==> src/rtl/cpu_bus_bridge_if.sv <==
`default_nettype none
// ============================================================================
// Module : cpu_bus_bridge_if
// System-side request/acknowledge bus driven by cpu_bus_bridge.
// Rev    : 1.0
// ============================================================================
interface cpu_bus_bridge_if #(
  parameter int AW = 16,
  parameter int DW = 8
);
  logic [AW-1:0] o_addr;
  logic [DW-1:0] o_dat;
  logic          o_we;
  logic          o_stb;
  logic [DW-1:0] i_dat;
  logic          i_ack;
  logic          i_active;

  // Signal names follow the bridge's point of view.
  modport master (
    output o_addr, o_dat, o_we, o_stb,
    input  i_dat, i_ack, i_active
  );

  modport slave (
    input  o_addr, o_dat, o_we, o_stb,
    output i_dat, i_ack, i_active
  );
endinterface
`default_nettype wire

==> src/rtl/cpu_bus_bridge.sv <==
`default_nettype none
// ============================================================================
// Module : cpu_bus_bridge
// 6502 combinational bus to strobe/ack system bus bridge with IRQ/NMI
// synchronisers. Optional ack timeout enabled by macro CPU_BUS_TIMEOUT_EN.
// Rev    : 1.0
// ============================================================================
module cpu_bus_bridge #(
  parameter int AW          = 16,
  parameter int DW          = 8,
  parameter int SYNC_STAGES = 2,
  parameter int TIMEOUT     = 255
) (
  input  logic             i_clk,
  input  logic             i_reset,
  input  logic [AW-1:0]    i_cpu_addr,
  input  logic [DW-1:0]    i_cpu_dat,
  input  logic             i_cpu_we,
  output logic [DW-1:0]    o_cpu_dat,
  output logic             o_cpu_rdy,
  output logic             o_cpu_irq,
  output logic             o_cpu_nmi,
  input  logic             i_int,
  input  logic             i_nmi,
  cpu_bus_bridge_if.master bus,
  output logic             o_bus_err
);

  if (SYNC_STAGES < 2 || TIMEOUT < 1) begin : g_param_check
    $error("cpu_bus_bridge: SYNC_STAGES must be >= 2 and TIMEOUT >= 1");
  end

  typedef enum logic [1:0] {
    S_IDLE = 2'd0,
    S_WAIT = 2'd1,
    S_DONE = 2'd2
  } state_t;

  state_t                 state_q, state_d;
  logic [AW-1:0]          addr_q, addr_d;
  logic [DW-1:0]          dat_q, dat_d;
  logic                   we_q, we_d;
  logic                   stb_q, stb_d;
  logic [DW-1:0]          cpu_dat_q, cpu_dat_d;
  logic [SYNC_STAGES-1:0] irq_sync_q, irq_sync_d;
  logic [SYNC_STAGES-1:0] nmi_sync_q, nmi_sync_d;

`ifdef CPU_BUS_TIMEOUT_EN
  localparam int CW = $clog2(TIMEOUT + 1);
  // Fire on the edge where the count would step to TIMEOUT.
  localparam logic [CW-1:0] TO_LAST = CW'(TIMEOUT - 1);

  logic [CW-1:0] cnt_q, cnt_d;
  logic          err_q, err_d;
`endif

  always_comb begin
    state_d    = state_q;
    addr_d     = addr_q;
    dat_d      = dat_q;
    we_d       = we_q;
    stb_d      = stb_q;
    cpu_dat_d  = cpu_dat_q;
    irq_sync_d = {irq_sync_q[SYNC_STAGES-2:0], i_int};
    nmi_sync_d = {nmi_sync_q[SYNC_STAGES-2:0], i_nmi};
`ifdef CPU_BUS_TIMEOUT_EN
    cnt_d      = cnt_q;
    err_d      = err_q;
`endif
    case (state_q)
      S_IDLE: begin
        addr_d  = i_cpu_addr;
        dat_d   = i_cpu_dat;
        we_d    = i_cpu_we;
        stb_d   = 1'b1;
        state_d = S_WAIT;
`ifdef CPU_BUS_TIMEOUT_EN
        cnt_d   = '0;
`endif
      end
      S_WAIT: begin
        if (bus.i_ack && bus.i_active) begin
          if (!we_q) cpu_dat_d = bus.i_dat;
          stb_d   = 1'b0;
          we_d    = 1'b0;
          state_d = S_DONE;
        end
`ifdef CPU_BUS_TIMEOUT_EN
        else if (cnt_q == TO_LAST) begin
          if (!we_q) cpu_dat_d = '1;
          stb_d   = 1'b0;
          we_d    = 1'b0;
          err_d   = 1'b1;
          state_d = S_DONE;
        end else begin
          cnt_d = cnt_q + CW'(1);
        end
`endif
      end
      S_DONE:  state_d = S_IDLE;
      default: state_d = S_IDLE;
    endcase
  end

  always_ff @(posedge i_clk or posedge i_reset) begin
    if (i_reset) begin
      state_q    <= S_IDLE;
      addr_q     <= '0;
      dat_q      <= '0;
      we_q       <= 1'b0;
      stb_q      <= 1'b0;
      cpu_dat_q  <= '0;
      irq_sync_q <= '0;
      nmi_sync_q <= '0;
`ifdef CPU_BUS_TIMEOUT_EN
      cnt_q      <= '0;
      err_q      <= 1'b0;
`endif
    end else begin
      state_q    <= state_d;
      addr_q     <= addr_d;
      dat_q      <= dat_d;
      we_q       <= we_d;
      stb_q      <= stb_d;
      cpu_dat_q  <= cpu_dat_d;
      irq_sync_q <= irq_sync_d;
      nmi_sync_q <= nmi_sync_d;
`ifdef CPU_BUS_TIMEOUT_EN
      cnt_q      <= cnt_d;
      err_q      <= err_d;
`endif
    end
  end

  // RDY decodes registered state only, so i_ack never reaches the core combinationally.
  assign o_cpu_rdy  = (state_q == S_DONE);
  assign o_cpu_dat  = cpu_dat_q;
  assign o_cpu_irq  = irq_sync_q[SYNC_STAGES-1];
  assign o_cpu_nmi  = nmi_sync_q[SYNC_STAGES-1];
  assign bus.o_addr = addr_q;
  assign bus.o_dat  = dat_q;
  assign bus.o_we   = we_q;
  assign bus.o_stb  = stb_q;

`ifdef CPU_BUS_TIMEOUT_EN
  assign o_bus_err  = err_q;
`else
  assign o_bus_err  = 1'b0;
`endif

endmodule
`default_nettype wire

==> src/flat_wrapper.sv <==
// flat-port wrapper written by rule: the top's interface ports become plain ports
module cpu_bus_bridge_flat 
#(
  parameter int AW          = 16,
  parameter int DW          = 8,
  parameter int SYNC_STAGES = 2,
  parameter int TIMEOUT     = 255
)
  (i_clk, i_reset, i_cpu_addr, i_cpu_dat, i_cpu_we, o_cpu_dat, o_cpu_rdy, o_cpu_irq, o_cpu_nmi, i_int, i_nmi, o_bus_err, bus_o_addr, bus_o_dat, bus_o_we, bus_o_stb, bus_i_dat, bus_i_ack, bus_i_active);
  cpu_bus_bridge_if #(.AW(AW), .DW(DW)) bus_i ();
  input  logic i_clk;
  input  logic i_reset;
  input  logic [AW-1:0] i_cpu_addr;
  input  logic [DW-1:0] i_cpu_dat;
  input  logic i_cpu_we;
  output logic [DW-1:0] o_cpu_dat;
  output logic o_cpu_rdy;
  output logic o_cpu_irq;
  output logic o_cpu_nmi;
  input  logic i_int;
  input  logic i_nmi;
  output logic o_bus_err;
  output wire logic [$bits(bus_i.o_addr)-1:0] bus_o_addr;
  output wire logic [$bits(bus_i.o_dat)-1:0] bus_o_dat;
  output wire logic [$bits(bus_i.o_we)-1:0] bus_o_we;
  output wire logic [$bits(bus_i.o_stb)-1:0] bus_o_stb;
  input wire logic [$bits(bus_i.i_dat)-1:0] bus_i_dat;
  input wire logic [$bits(bus_i.i_ack)-1:0] bus_i_ack;
  input wire logic [$bits(bus_i.i_active)-1:0] bus_i_active;
  assign bus_o_addr = bus_i.o_addr;
  assign bus_o_dat = bus_i.o_dat;
  assign bus_o_we = bus_i.o_we;
  assign bus_o_stb = bus_i.o_stb;
  assign bus_i.i_dat = bus_i_dat;
  assign bus_i.i_ack = bus_i_ack;
  assign bus_i.i_active = bus_i_active;
  cpu_bus_bridge #(.AW(AW), .DW(DW), .SYNC_STAGES(SYNC_STAGES), .TIMEOUT(TIMEOUT)) u_core (.i_clk(i_clk), .i_reset(i_reset), .i_cpu_addr(i_cpu_addr), .i_cpu_dat(i_cpu_dat), .i_cpu_we(i_cpu_we), .o_cpu_dat(o_cpu_dat), .o_cpu_rdy(o_cpu_rdy), .o_cpu_irq(o_cpu_irq), .o_cpu_nmi(o_cpu_nmi), .i_int(i_int), .i_nmi(i_nmi), .bus(bus_i), .o_bus_err(o_bus_err));
endmodule
==> config.mk <==
export PLATFORM = asap7
export DESIGN_NAME = cpu_bus_bridge_flat
export DESIGN_NICKNAME = d
export VERILOG_FILES = /design/src/rtl/cpu_bus_bridge_if.sv /design/src/rtl/cpu_bus_bridge.sv /design/src/flat_wrapper.sv
export SDC_FILE = /design/constraint.sdc
export NUM_CORES = 1
export LEC_CHECK = 0
export BUFFER_PORTS_ARGS = -buffer_cell BUFx2_ASAP7_75t_R
export CAP_MARGIN = 25
export CELL_PAD_IN_SITES_DETAIL_PLACEMENT = 0
export CELL_PAD_IN_SITES_GLOBAL_PLACEMENT = 1
export CORE_MARGIN = 2.5
export CORE_UTILIZATION = 35
export CORNER = TC
export DETAILED_ROUTE_END_ITERATION = 8
export GPL_TIMING_DRIVEN = 0
export PLACE_DENSITY = 0.86
export SKIP_CTS_REPAIR_TIMING = 1
export SLEW_MARGIN = 10
export SYNTH_ARGS = -nofsm -noshare
export SYNTH_HDL_FRONTEND = slang
export SYNTH_SLANG_ARGS = --single-unit
==> constraint.sdc <==
# times in ps, capacitances in fF
create_clock -name i_clk -period 175 [get_ports i_clk]
set_input_delay 17.5 -clock i_clk [delete_from_list [all_inputs] [get_ports i_clk]]
set_output_delay 17.5 -clock i_clk [all_outputs]
set_load 0.5 [all_outputs]
Word level (Yosys, flattened, before mapping)

Cells that the tools add are included.
Widths: inputs -> output; s select.

Logic and storage cells: 22
Flip-flop bits (word level): 40
Output and inout bits: 38
Bits of input ports: 39

Eq/ne operators: 3
Multiplexer cells: 5
Bitwise operators: 1
Reduce and logical (&&, ||, !) cells: 5

Operator list:

| operator           | count |
|---|---|
| $pmux 1 s2         | 2 |
| $pmux 2 s2         | 1 |
| $reduce_and 3->1   | 1 |
| $eq 2x1->1 const B | 1 |
| $eq 2x2->1 const B | 1 |
| $logic_not 2->1    | 1 |
| $mux 2             | 1 |
| $ne 2x1->1 const B | 1 |
| $reduce_and 2->1   | 1 |
| $reduce_bool 2->1  | 1 |
| $logic_and 1x1->1  | 1 |
| $mux 1             | 1 |
| $not 1->1          | 1 |

Logic depth before layout (Yosys ltp)

Depth in word-level cells: 3
Mapped depth: 5
Depth with buffers taken out: 3

Worst setup path after synthesis

OpenSTA, ideal clock, no wires.

Kind: flip-flop to flip-flop
Start: register u_core.state_q[0]
End: register u_core.cpu_dat_q[0], in the netlist u_core.o_cpu_dat[0]
Stages on the path, launching flop included: 4
Arrival time: 170.0 ps
Setup slack: -13.8 ps
Path buffers: 0
Required time: 156.2 ps
Clock period less this slack: 188.8 ps
Setup time: 18.8 ps
Cells stage by stage: DFFASRHQNx1 INVx1 AND5x2 OA21x2

Cells in the longest elaborated chain, start to end: 2

Ends and longest elaborated chain:

| what                       | RTL line              | RTL |
|---|---|---|
| from (decl)                | cpu_bus_bridge.sv:39  | `state_t state_q, state_d;` |
| from (signal assigned)     | cpu_bus_bridge.sv:120 | `state_q <= state_d;` |
| $eq 2x1->1                 | cpu_bus_bridge.sv:70  | `case (state_q)` |
| $reduce_and 3->1 (no line) | n/a                   |  |
| to (signal assigned)       | cpu_bus_bridge.sv:125 | `cpu_dat_q <= cpu_dat_d;` |
| to (decl)                  | cpu_bus_bridge.sv:44  | `logic [DW-1:0] cpu_dat_q, cpu_dat_d;` |

Every way passes these cells.
A chain may end at the register's enable or synchronous reset.

Worst setup path in the final report

Start: register u_core.state_q[0]
End: output port o_cpu_rdy

Cells in the longest elaborated chain, start to end: 1

Ends and longest elaborated chain:

| what       | RTL line              | RTL |
|---|---|---|
| $eq 2x2->1 | cpu_bus_bridge.sv:136 | `assign o_cpu_rdy = (state_q == S_DONE);` |
| to (decl)  | flat_wrapper.sv:17    | `output logic o_cpu_rdy;` |

Every way passes these cells.

==> flow_metrics.env <==
export IMPL_yosysWarnings=1
export IMPL_core_area_sq_um=68.7
export IMPL_grt_setup_unrepaired="true"
export IMPL_hpwl_um=510
export IMPL_cts_tree="built"
export IMPL_setup_viol=37
export IMPL_drc=0
export IMPL_antenna_cells=0
export IMPL_start_util=0.374
export IMPL_drive_above_1_share=0.607
export IMPL_htreeDepth=2
export IMPL_ios=77
export IMPL_max_freq_mhz=4560
export IMPL_viasPerCell=5.18
export IMPL_required_ps=158
export IMPL_fin_skew_ps=5.15
export IMPL_ys_seq_elements=40
export IMPL_holdCritPathClass="input pin to async pin"
export IMPL_fin_nets=421
export IMPL_fp_row_count=30
export IMPL_outcome="finished, violations left"
export IMPL_cp_end_kind="output pin"
export IMPL_grt_start_max_net_pins=29
export IMPL_peakVddDrop_mv=5.44
export IMPL_grt_util_m2=0.0863
export IMPL_die_w_um=13.6
export IMPL_netlist_area_sq_um=25.7
export IMPL_yosysSeqAreaShare=0.591
export IMPL_final_common_cell="BUFx2"
export IMPL_gp_congestion=0.509
export IMPL_num_vias=2290
export IMPL_track_usage=0.0407
export IMPL_path_buf_inv=2
export IMPL_holdWs_ps=6.98
export IMPL_routedWlPerCell_um=1.74
export IMPL_synth_cell_types=20
export IMPL_worstPathCellList="BUFx3 > AND2x4 > BUFx6f"
export IMPL_criticalPathCategory="register to output pin"
export IMPL_critPathMaxFanout=5
export IMPL_period_share=1.25
export IMPL_cts_buffer_depth=2
export IMPL_die_h_um=13.6
export IMPL_cts_root_buffer="BUFx2"
export IMPL_cts_buffers=5
export IMPL_cts_reportedPaths_clkPinSlew_ps=34
export IMPL_finalInstanceArea_sq_um=44.7
export IMPL_grt_util_m4=0.0377
export IMPL_start_kind="register"
export IMPL_worst_slack_ps=-44.3
export IMPL_slowest_stage="DFFASRHQNx1"
export IMPL_p_leak_nw=35.1
export IMPL_drtAntennaViolNets=0
export IMPL_slew_headroom=0.793
export IMPL_power_density_nw_per_um2=20000
export IMPL_syn_to_final_growth_pct=74.3
export IMPL_avgSynthCellArea_sq_um=0.156
export IMPL_routed_wl_um=771
export IMPL_port_buffers=75
export IMPL_cap_viol_max_count=0
export IMPL_violations="setup timing"
export IMPL_worst_slew_pin_slew_ps=66.1
export IMPL_report_final_slew_viol_count=0
export IMPL_syn_inst=165
export IMPL_finalPower_mw=0.893
export IMPL_cp_arrival_ps=202
export IMPL_first_pass_iters=3
export IMPL_tns_ps=-1234
export IMPL_pre_cts_slack_ps=-19.9
export IMPL_insertion_delay_ps=52
export IMPL_placed_area_sq_um=35.0
export IMPL_cp_slowest_stage_delay_ps=81
export IMPL_drtIter0Drc=52
export IMPL_layout_min_cycle_time_ps=219
export IMPL_grt_busiest_layer="M2"
export IMPL_grt_overflow=0
export IMPL_final_hold_viol_count=0
export IMPL_clock_sinks=40
export IMPL_grtUsagem3=0.0614
export IMPL_grt_pass1_vias=1711
export IMPL_die_area_sq_um=184
export IMPL_cpLargestDelayFamily="flip-flops"
export IMPL_final_cell_mix="BUFx2 (123), BUFx3 (47), DFFASRHQNx1 (40), TIEHIx1 (40), INVx1 (37)"
export IMPL_grt_pass1_wl_um=932
-- metal layers --
layer	vias to the layer above	wire length, um
M4	34	113
M6	0	0
M2	1220	263
M3	133	353
M5	0	40
M7	-	0
M1	903	-
-- cell families (layout without fill, tap and decap cells) --
family,Yosys count,count (layout),synth area share
other,2,41,0.00341
DFF,40,40,0.591
AOI/OAI and AO/OA,36,36,0.144
buffers and inverters,49,227,0.113
and+or+nand+nor,38,38,0.149
-- per-stage QoR --
step | utilization | instances
3_3_place_gp | 0.505 | 339
5_1_grt | 0.651 | 442
3_5_place_dp | 0.510 | 340
4_1_cts | 0.519 | 347
2_1_floorplan | - | 204
6_report | 0.651 | 442
-- cells in the mapped netlist --
cell type	count	share of area
AND2x2	1	0.0034
AND3x1	1	0.0034
AND4x1	1	0.0040
AND5x2	1	0.011
AO21x1	1	0.0034
AO32x1	1	0.0045
BUFx12f	2	0.020
BUFx2	3	0.0085
BUFx3	2	0.0068
BUFx6f	1	0.0057
DFFASRHQNx1	40	0.59
INVx1	39	0.066
INVx2	2	0.0045
NAND2x1	25	0.085
NAND2x2	1	0.0057
OA21x2	33	0.13
OAI21x1	1	0.0045
OR5x1	8	0.036
TIEHIx1	1	0.0017
TIELOx1	1	0.0017
-- report_power, final --
| part | switching (mW) | leakage, nW | total [mW] | internal, mW |
|---|---|---|---|---|
| clock | 0.0804 | 0.716 | 0.139 | 0.0587 |
| sequential | 0.0341 | 7.46 | 0.363 | 0.328 |
| combinational | 0.146 | 26.9 | 0.392 | 0.245 |
| total | 0.261 | 35.1 | 0.893 | 0.632 |
-- final cells by class --
type / count / area [sq um]
buffer: 8 / 1.27
clock buffer: 7 / 0.642
fill: 392 / 23.9
inverter: 41 / 1.87
multi-input combinational: 74 / 7.93
sequential: 40 / 15.2
tap: 60 / 1.75
tie: 41 / 1.79
timing repair buffer: 171 / 14.3
-- sequential cells by signal, indices dropped and copies added (netlist names) --
signal             cells
u_core.state_q         2
u_core.o_cpu_dat       8
u_core.nmi_sync_q      2
u_core.bus.o_we        1
u_core.bus.o_addr     16
u_core.bus.o_dat       8
u_core.bus.o_stb       1
u_core.irq_sync_q      2
-- worst paths after layout --
check | from | endpoint | slack, ps | cells after the start
min in group i_clk | i_int | u_core.irq_sync_q[0]$_DFF_PP0_ | 11 | 4
max | u_core.state_q[0]$_DFFE_PP0P_ | o_cpu_rdy | -44 | 3
min reg2reg | u_core.nmi_sync_q[0]$_DFF_PP0_ | u_core.nmi_sync_q[1]$_DFF_PP0_ | 45 | 1
max in group asynchronous | i_reset | u_core.bus.o_addr[13]$_DFFE_PP0P_ | 99 | 5
max reg2reg | u_core.state_q[1]$_DFFE_PP0P_ | u_core.bus.o_addr[11]$_DFFE_PP0P_ | -41 | 7
min | i_reset | u_core.bus.o_addr[7]$_DFFE_PP0P_ | 7 | 4
-- worst reg2reg max path, stage by stage (launching register included) --
cell,delay [ps]
DFFASRHQNx1,64
BUFx6f,23
BUFx6f,17
NAND2x2,16
BUFx12f,27
BUFx12f,20
NAND2x2,11
OA21x2,23
No activity file was read; power rests on OpenSTA's default activity.
